==> config.mk <==
export PLATFORM = ihp-sg13g2
export DESIGN_NAME = imem_loader_flat
export DESIGN_NICKNAME = d
export VERILOG_FILES = /design/src/rtl/imem_loader_pkg.sv /design/src/rtl/imem_loader_if.sv /design/src/rtl/imem_loader_byte_packer.sv /design/src/rtl/imem_loader.sv /design/src/flat_wrapper.sv
export SDC_FILE = /design/constraint.sdc
export NUM_CORES = 1
export LEC_CHECK = 0
export BUFFER_PORTS_ARGS = -buffer_cell sg13g2_buf_2
export CAP_MARGIN = 10
export CORE_UTILIZATION = 55
export DETAILED_ROUTE_END_ITERATION = 10
export MAX_ROUTING_LAYER = Metal4
export PLACE_DENSITY = 0.82
export RECOVER_POWER = 50
export SETUP_SLACK_MARGIN = 0.05
export SLEW_MARGIN = 10
export SYNTH_ARGS = -nofsm -noshare
export SYNTH_HDL_FRONTEND = slang
export SYNTH_SLANG_ARGS = --single-unit
==> constraint.sdc <==
create_clock -name clk -period 1.83 [get_ports clk]
set_input_delay 0.366 -clock clk [delete_from_list [all_inputs] [get_ports clk]]
set_output_delay 0.366 -clock clk [all_outputs]
set_load 0.05 [all_outputs]
==> src/rtl/imem_loader_pkg.sv <==
// Shared definitions for the boot-time instruction-memory loader.
// RESET_PC is also the core's PC reset value, so both sides agree on where code starts.
package imem_loader_pkg;

  typedef enum logic [2:0] {
    ST_IDLE,
    ST_HDR0,
    ST_HDR1,
    ST_DATA,
    ST_WRITE,
    ST_DONE,
    ST_ERR
  } state_t;

  localparam int unsigned HDR_BYTES      = 2;
  localparam int unsigned BYTES_PER_WORD = 4;
  localparam logic [31:0] RESET_PC       = 32'h0000_0000;

  // Byte address of instruction word idx, wrapping modulo 2^32.
  function automatic logic [31:0] word_addr(input logic [31:0] base, input logic [15:0] idx);
    return base + {14'b0, idx, 2'b00};
  endfunction

endpackage

==> src/rtl/imem_loader_if.sv <==
// Byte-stream handshake plus instruction-memory write port of the loader.
// master is the loader side; slave is the host link / memory side.
interface imem_loader_if;
  logic        s_valid;
  logic [7:0]  s_data;
  logic        s_ready;
  logic        im_we;
  logic [31:0] im_addr;
  logic [31:0] im_wdata;

  modport master (
    input  s_valid, s_data,
    output s_ready, im_we, im_addr, im_wdata
  );

  modport slave (
    output s_valid, s_data,
    input  s_ready, im_we, im_addr, im_wdata
  );
endinterface

==> src/rtl/imem_loader_byte_packer.sv <==
// Assembles consecutive bytes into a little-endian 32-bit word.
// last_byte flags that the next loaded byte completes the word.
module byte_packer
  import imem_loader_pkg::*;
(
  input  logic        clk,
  input  logic        reset,
  input  logic        load_en,
  input  logic        clr,
  input  logic [7:0]  byte_data,
  output logic [31:0] word,
  output logic        last_byte
);

  localparam int unsigned IDX_W = $clog2(BYTES_PER_WORD);

  logic [IDX_W-1:0] idx;

  always_ff @(posedge clk) begin
    if (!reset || clr) begin
      idx  <= '0;
      word <= '0;
    end else if (load_en) begin
      word[8*idx +: 8] <= byte_data;
      idx              <= idx + 1'b1;
    end
  end

  assign last_byte = (idx == IDX_W'(BYTES_PER_WORD - 1));

endmodule

==> src/rtl/imem_loader.sv <==
// Boot loader: parses a count header, then writes count little-endian words to
// consecutive instruction-memory addresses while holding the core in reset.
module imem_loader
  import imem_loader_pkg::*;
#(
  parameter int unsigned ADDR_W    = 8,
  parameter logic [31:0] BASE_ADDR = RESET_PC
) (
  input  logic        clk,
  input  logic        reset,
  input  logic        start,
  imem_loader_if.master bus,
  output logic        hold_core,
  output logic        busy,
  output logic        done,
  output logic        err,
  output logic [15:0] word_cnt
);

  // Largest legal count; 17 bits so that ADDR_W=16 still fits.
  localparam logic [16:0] MAX_WORDS = 17'(1) << ADDR_W;

  state_t      state;
  logic [15:0] count;
  logic [15:0] hdr_count;
  logic [15:0] next_cnt;
  logic        accept;
  logic        load_en;
  logic        clr;
  logic        last_byte;
  logic [31:0] word;

  assign accept    = bus.s_valid && bus.s_ready;
  assign load_en   = accept && (state == ST_DATA);
  assign clr       = start && (state inside {ST_IDLE, ST_DONE, ST_ERR});
  assign hdr_count = {bus.s_data, count[7:0]};
  assign next_cnt  = word_cnt + 16'd1;
  assign bus.im_wdata = word;

  byte_packer u_packer (
    .clk       (clk),
    .reset     (reset),
    .load_en   (load_en),
    .clr       (clr),
    .byte_data (bus.s_data),
    .word      (word),
    .last_byte (last_byte)
  );

  // Outputs are registered alongside the state, so each transition also sets
  // the output values of the state being entered.
  always_ff @(posedge clk) begin
    if (!reset) begin
      state       <= ST_IDLE;
      count       <= '0;
      word_cnt    <= '0;
      bus.s_ready <= 1'b0;
      bus.im_we   <= 1'b0;
      bus.im_addr <= BASE_ADDR;
      hold_core   <= 1'b1;
      busy        <= 1'b0;
      done        <= 1'b0;
      err         <= 1'b0;
    end else begin
      case (state)
        ST_IDLE, ST_DONE, ST_ERR: begin
          if (start) begin
            state       <= ST_HDR0;
            word_cnt    <= '0;
            bus.s_ready <= 1'b1;
            bus.im_addr <= BASE_ADDR;
            hold_core   <= 1'b1;
            busy        <= 1'b1;
            done        <= 1'b0;
            err         <= 1'b0;
          end
        end
        ST_HDR0: begin
          if (accept) begin
            count[7:0] <= bus.s_data;
            state      <= ST_HDR1;
          end
        end
        ST_HDR1: begin
          if (accept) begin
            count[15:8] <= bus.s_data;
            if (hdr_count == '0) begin
              state       <= ST_DONE;
              bus.s_ready <= 1'b0;
              busy        <= 1'b0;
              done        <= 1'b1;
              hold_core   <= 1'b0;
            end else if ({1'b0, hdr_count} > MAX_WORDS) begin
              state       <= ST_ERR;
              bus.s_ready <= 1'b0;
              busy        <= 1'b0;
              err         <= 1'b1;
            end else begin
              state <= ST_DATA;
            end
          end
        end
        ST_DATA: begin
          if (accept && last_byte) begin
            state       <= ST_WRITE;
            bus.s_ready <= 1'b0;
            bus.im_we   <= 1'b1;
          end
        end
        ST_WRITE: begin
          bus.im_we   <= 1'b0;
          word_cnt    <= next_cnt;
          bus.im_addr <= word_addr(BASE_ADDR, next_cnt);
          if (next_cnt == count) begin
            state     <= ST_DONE;
            busy      <= 1'b0;
            done      <= 1'b1;
            hold_core <= 1'b0;
          end else begin
            state       <= ST_DATA;
            bus.s_ready <= 1'b1;
          end
        end
        default: state <= ST_IDLE;
      endcase
    end
  end

endmodule

==> src/flat_wrapper.sv <==
// flat-port wrapper written by rule: the top's interface ports become plain ports
module imem_loader_flat import imem_loader_pkg::*;
#(
  parameter int unsigned ADDR_W    = 8,
  parameter logic [31:0] BASE_ADDR = RESET_PC
)
  (clk, reset, start, hold_core, busy, done, err, word_cnt, bus_s_valid, bus_s_data, bus_s_ready, bus_im_we, bus_im_addr, bus_im_wdata);
  imem_loader_if bus_i ();
  input  logic clk;
  input  logic reset;
  input  logic start;
  output logic hold_core;
  output logic busy;
  output logic done;
  output logic err;
  output logic [15:0] word_cnt;
  input wire logic [$bits(bus_i.s_valid)-1:0] bus_s_valid;
  input wire logic [$bits(bus_i.s_data)-1:0] bus_s_data;
  output wire logic [$bits(bus_i.s_ready)-1:0] bus_s_ready;
  output wire logic [$bits(bus_i.im_we)-1:0] bus_im_we;
  output wire logic [$bits(bus_i.im_addr)-1:0] bus_im_addr;
  output wire logic [$bits(bus_i.im_wdata)-1:0] bus_im_wdata;
  assign bus_i.s_valid = bus_s_valid;
  assign bus_i.s_data = bus_s_data;
  assign bus_s_ready = bus_i.s_ready;
  assign bus_im_we = bus_i.im_we;
  assign bus_im_addr = bus_i.im_addr;
  assign bus_im_wdata = bus_i.im_wdata;
  imem_loader #(.ADDR_W(ADDR_W), .BASE_ADDR(BASE_ADDR)) u_core (.clk(clk), .reset(reset), .start(start), .bus(bus_i), .hold_core(hold_core), .busy(busy), .done(done), .err(err), .word_cnt(word_cnt));
endmodule
==> metrics.cfg, run 1 <==
[timing]
finalSetupViolations=0
drv_slew=0
rsz0062_at_grt=false
hold_violations=0
tns_ns=0
period_needed_ns=1.66
finalClockSkew_ns=0.00707
relSlewSlack_pct=83.8
min_period_over_period_pct=90.7
tightest_slew_ns=0.407
fmax_mhz=602
drv_fanout=1

[cts]
clk_path_buf_depth=2
ctsHoldBuffers=0
cts.sinks=75
tritoncts=built
clk-insertion-delay-late_ns=0.33
htreeDepth=4
path_clk_slew_ns=0.04
cts_root_buf=buf_4
cts_buffers=17

[run_status]
violations=fanout limit
status=finished with violations

[synth]
synth_top_area_share_pct=44.6
synthTopCellsByArea=dfrbpq_1 45%, a21oi_1 6.9%, buf_1 5.6%, nand2_1 5.3%, mux2_1 4.0%
yosys_warnings=1
synth_area_leader_cell=dfrbpq_1
synthTopCellsByCount=75 x dfrbpq_1, 63 x a21oi_1, 63 x buf_1
ys_seq_area_share_pct=44.6
synthCells=537
synthesis.area_um2=8230
synth-main-ff-cell=dfrbpq_1
synth.most_common_cell=dfrbpq_1
synth.distinct_cells=38
ys_ff_latch=75
avgSynthCellArea_um2=15.3

[routing]
ant_nets=0
drt_iter0_drc=220
drt-wirelength-per-cell_um=23.6
finalWirelength_um=16900
drt_pass1_iterations=4
route.detailed.drc=0
vias=4125
viasPerCell=5.76

[layout]
num_antenna_cells=0
n_fill_cell=740
syn2layout_area_growth_pct=16.7
drive_gt1_share_pct=7.12
final_nets=715

[setup_path]
startpoint_type=flip-flop
path_class=flip-flop to flip-flop
crit_required_ns=2.01
endpoint_kind=flip-flop
crit_fanout=5
cp.arrival_ns=1.84

[global_routing]
grt_first_pass_wirelength_um=26800
grt_overflow_total=0
grt_max_degree=17
grt_usage_pct=13.0
antenna_found_initial=0
first_global_vias=4104

[floorplan]
start_util_pct=57.6
fp-row-count=31
die_x_um=157
ios=98
die_h_um=157
dieArea_um2=24800
coreArea_um2=14300
taps=0

[placement]
dp_hpwl_um=13300
globalplace.congestion=0.633
numPortBuffers=81

[pwr]
power_mw=4.48
powerDensity_nw_per_um2=466
peakVddDrop_mv=6.17
p_leak_nw=332

[flow_run]
drv_cap=0

[hold_path]
hp-class=primary input to flip-flop

-- path summary, 6_finish.rpt --
| check | slack, ns | endpoint | cells after the start | from |
|---|---|---|---|---|
| worst max register to register | 0.17 | u_core.busy | 8 | u_core.bus.im_addr[7] |
| worst min-delay path | 0.27 | u_core.state[1] | 3 | reset |
| worst max-delay path | 0.17 | u_core.busy | 8 | u_core.bus.im_addr[7] |
| worst min register to register | 0.30 | u_core.err | 2 | u_core.err |
-- stage by stage --
step / hold slack [ns] / setup WS, ns / utilization (%) / cells / instance area [um2]
2_1_floorplan: 0.292 / 0.0611 / - / 626 / 8890
3_3_place_gp: 0.284 / 0.197 / 64.6 / 682 / 9220
3_5_place_dp: 0.287 / 0.162 / 64.6 / 682 / 9220
4_1_cts: 0.254 / 0.131 / 68.0 / 714 / 9710
5_1_grt: 0.258 / 0.0555 / 67.2 / 716 / 9610
6_report: 0.272 / 0.170 / 67.2 / 716 / 9610
-- critical path, cell delays in order (launching register included) --
cell and delay, ns:
dfrbpq_2 0.21, nand4_1 0.23, buf_1 0.15, nor3_2 0.19, mux2_1 0.21, a221oi_1 0.18
nor4_2 0.08, nand2b_2 0.14, a221oi_1 0.13
-- where the power goes --
part,switching (mW),internal (mW)
registers,0.0649,2.35
clock network,0.471,0.727
logic,0.588,0.274
-- metal layers --
layer / up-vias / track usage [%] / wire length, um
Metal3: 174 / 14.3 / 7340
Metal5: - / - / 0
Metal1: 2096 / - / -
Metal2: 1855 / 24.4 / 8680
Metal4: 0 / 0.0918 / 884
-- cells in the final DEF, fill, tap and decap left out, types with 3 or more instances in the layout --
cell type and instances:
a21o_1 4, a21oi_1 63, a221oi_1 6, a22oi_1 3, and2_1 21, and3_1 5
buf_1 131, buf_2 14, buf_8 16, dfrbpq_1 69, dfrbpq_2 6, inv_1 24
mux2_1 18, mux2_2 5, nand2_1 60, nand2b_1 32, nand3_1 12, nand3b_1 8
nand4_1 14, nor2_1 31, nor2b_1 6, nor3_1 9, nor4_1 6, nor4_2 3
o21ai_1 31, or2_1 4, tiehi 75, tielo 16, xnor2_1 5, xor2_1 7
-- flip-flops by register name (all words and copies together), names as in the netlist --
name and count:
u_core.busy 1, u_core.done 1, u_core.bus.im_addr 16, u_core.count 16, u_core.state 3, u_core.hold_core 1, u_core.u_packer.word 32, u_core.bus.im_we 1
u_core.bus.s_ready 1, u_core.err 1, u_core.u_packer.idx 2
-- timing repair --
item                                   in CTS  in global routing
endpoints found under the hold margin       0                  0
resized for setup                           0                  0
setup endpoints to repair                   0                  5
setup buffers                               0                  2
-- cells by family (layout without fill, tap and decap cells) --
| kind of cell | count (synthesis) | after routing | synth area share (%) |
|---|---|---|---|
| other | 2 | 91 | 0.176 |
| AOI/OAI and AO/OA | 108 | 108 | 12.6 |
| DFF | 75 | 75 | 44.6 |
| xor gates and xnor gates | 12 | 12 | 2.12 |
| buffers and inverters | 96 | 186 | 10.7 |
| muxes | 23 | 23 | 5.18 |
| and+or+nand+nor | 221 | 221 | 24.6 |
-- final cells by class --
type	count	area, um2	share of cell area, %
Inverter	19	103	1.08
Timing Repair Buffer	135	1010	10.5
Tie cell	91	660	6.88
Clock buffer	27	464	4.84
Clock inverter	5	27.2	0.283
Sequential cell	75	3690	38.4
Multi-Input combinational cell	364	3660	38.1
Note: power is estimated with default switching activity, not from simulation.
==> run 2, diff against run 1 <==
--- a/config.mk
+++ b/config.mk
@@ -7,10 +7,10 @@
 export LEC_CHECK = 0
 export BUFFER_PORTS_ARGS = -buffer_cell sg13g2_buf_2
 export CAP_MARGIN = 10
-export CORE_UTILIZATION = 55
+export CORE_UTILIZATION = 45
 export DETAILED_ROUTE_END_ITERATION = 10
 export MAX_ROUTING_LAYER = Metal4
-export PLACE_DENSITY = 0.82
+export PLACE_DENSITY = 0.7
 export RECOVER_POWER = 50
 export SETUP_SLACK_MARGIN = 0.05
 export SLEW_MARGIN = 10
==> constraint.sdc (replaced) <==
create_clock -name clk -period 1.6 [get_ports clk]
set_input_delay 0.32 -clock clk [delete_from_list [all_inputs] [get_ports clk]]
set_output_delay 0.32 -clock clk [all_outputs]
set_load 0.05 [all_outputs]
==> run 2 against run 1 <==
The flow finishes with violations (fanout limit, setup timing). Non-clock buffer count increased by 31. Critical path depth did not move. Worst setup slack worse by 0.19 ns. Clock power rose by 5%. Largest cell class unchanged. Largest power group unchanged. Highest routed layer unchanged.
==> metrics.cfg, run 2 (synthesized netlist as in run 1, its figures left out) <==
[global_routing]
antenna_found_initial=0  ; unchanged
grt_first_pass_wirelength_um=27400  ; was 26800 um
grt_usage_pct=11.4  ; was 13.0%
grt_max_degree=17  ; unchanged
grt_overflow_total=0  ; unchanged
first_global_vias=4186  ; was 4104

[setup_path]
crit_fanout=4  ; was 5
rr_worst_depth=8  ; unchanged
path_class=flip-flop to flip-flop  ; unchanged
r2r-start=u_core.bus.im_addr[3]  ; was u_core.bus.im_addr[7]
startpoint_type=flip-flop  ; unchanged
r2r_slack_ns=-0.02  ; was 0.17 ns
crit_required_ns=1.81  ; was 2.01 ns
cp.arrival_ns=1.84  ; about the same
endpoint_kind=flip-flop  ; unchanged
reg2reg_to=u_core.done  ; was u_core.busy

[run_status]
status=finished with violations  ; unchanged
violations=fanout limit, setup timing  ; was fanout limit

[timing]
worst_slack_ns=-0.0249  ; was 0.170 ns
relSlewSlack_pct=86.6  ; was 83.8%
finalClockSkew_ns=0.00655  ; was 0.00707 ns
hold_ws_ns=0.216  ; was 0.272 ns
min_period_over_period_pct=102  ; was 90.7%
tightest_slew_ns=0.336  ; was 0.407 ns
hold_violations=0  ; unchanged
rsz0062_at_grt=true  ; was false
fmax_mhz=615  ; was 602 MHz
period_needed_ns=1.62  ; was 1.66 ns
drv_fanout=1  ; unchanged
tns_ns=-0.0321  ; was 0 ns
drv_slew=0  ; unchanged
finalSetupViolations=2  ; was 0

[layout]
finish.utilization_pct=55.1  ; was 67.2%
n_fill_cell=1044  ; was 740
stdcell_area_um2=9830  ; was 9610 um2
final_nets=746  ; was 715
top_register=u_core.u_packer.word  ; unchanged
stdcell_count=737  ; was 716
largest_reg_flops=32  ; unchanged
largestRegisters=u_core.u_packer.word (32), u_core.bus.im_addr (16), u_core.count (16)  ; unchanged
final_common_cell=buf_1  ; unchanged
syn2layout_area_growth_pct=19.4  ; was 16.7%
drive_gt1_share_pct=10.0  ; was 7.12%
final_cell_mix=133 x buf_1, 75 x tiehi, 65 x dfrbpq_1  ; was 131 x buf_1, 75 x tiehi, 69 x dfrbpq_1
num_antenna_cells=0  ; unchanged

[cts]
tritoncts=built  ; unchanged
htreeDepth=4  ; unchanged
clk-insertion-delay-late_ns=0.33  ; about the same
cts_root_buf=buf_4  ; unchanged
clk_path_buf_depth=2  ; unchanged
path_clk_slew_ns=0.03  ; was 0.04 ns
cts_buffers=17  ; unchanged
cts.sinks=75  ; unchanged

[routing]
route.detailed.drc=0  ; unchanged
wl_metal2_um=9120  ; was 8680 um
drt_pass1_iterations=4  ; unchanged
drt-wirelength-per-cell_um=23.6  ; about the same
finalWirelength_um=17400  ; was 16900 um
viasPerCell=5.59  ; was 5.76
vias=4121  ; was 4125
dr_wl_metal3_um=7620  ; was 7340 um
metal4_length_um=678  ; was 884 um
drt_iter0_drc=241  ; was 220
ant_nets=0  ; unchanged

[floorplan]
coreArea_um2=17800  ; was 14300 um2
start_util_pct=46.1  ; was 57.6%
taps=0  ; unchanged
die_x_um=170  ; was 157 um
ios=98  ; unchanged
die_h_um=170  ; was 157 um
dieArea_um2=29000  ; was 24800 um2
fp-row-count=35  ; was 31

[pwr]
peakVddDrop_mv=10.7  ; was 6.17 mV
power_mw=5.05  ; was 4.48 mW
p_leak_nw=535  ; was 332 nW
powerDensity_nw_per_um2=513  ; was 466 nW/um2

[hold_path]
worstHoldEndpoint=u_core.state[1]  ; unchanged
worst_hold_startpoint=reset  ; unchanged
hp-class=primary input to flip-flop  ; unchanged
min_path_cells=3  ; unchanged

[flow_run]
drv_cap=0  ; unchanged

[placement]
numPortBuffers=81  ; unchanged
dp.cells=705  ; was 682
dp_hpwl_um=13900  ; was 13300 um
globalplace.congestion=0.707  ; was 0.633
placed_area_um2=9430  ; was 9220 um2
place_ws_ns=-0.0531  ; was 0.162 ns

run 2: cell count changes in the layout (fill, tap and decap cells not counted):
cell / previous run / this run
buf_8: 16 / 17
buf_1: 131 / 133
dfrbpq_1: 69 / 65
buf_2: 14 / 29
dfrbpq_2: 6 / 10
buf_4: 1 / 4
run 2: layout make-up:
class                      instances  area, um2  area share (%)
sequential                        75       3690            37.6
multi-input combinational        364       3660            37.2
timing repair buffer             166       1300            13.2
tie                               91        660            6.72
clock buffer                      17        392            3.99
inverter                          19        103            1.05
clock inverter                     5       27.2           0.277
run 2: critical path: stages (launching register included):
cell	delay, ns
dfrbpq_2	0.20
nand3_1	0.14
buf_1	0.12
nor4_2	0.19
mux2_2	0.22
a21o_1	0.13
nor4_2	0.22
nand2b_2	0.17
a21o_1	0.11
run 2: how the worst max path moves through the flow:
stage | startpoint | endpoint | slack, ns | depth (start not counted)
final | u_core.bus.im_addr[3] | u_core.done | -0.02 | 8
after global routing | u_core.bus.im_addr[3] | u_core.state[2] | -0.12 | 9
after CTS | u_core.bus.im_addr[8] | u_core.busy | -0.002 | 9
after detailed placement | u_core.bus.im_addr[6] | u_core.done | -0.05 | 8
after global placement | u_core.bus.im_addr[7] | u_core.done | 0.01 | 8
after floorplan | u_core.bus.im_addr[8] | u_core.done | -0.14 | 9
run 2: where the power goes:
group	switching [mW]	internal [mW]
combinational	0.686	0.348
sequential	0.0630	2.69
clock	0.495	0.762
total	1.24	3.80
run 2: routing by layer:
metal   vias up  global-route usage, %  part of all wire (%)
Metal1     2151                      -                     -
Metal3      117                   12.7                    44
Metal2     1853                   20.9                    52
Metal4        0                  0.204                   3.9
Metal5        -                      -                     0
run 2: timing repair:
action / CTS / global route
pin swaps: 11 / 4
hold endpoints to repair: 0 / 0
setup buffers: 10 / 0
resized for setup: 3 / 0
cloned: 0 / 0
setup endpoints to repair: 6 / 13
hold buffers: 0 / 0
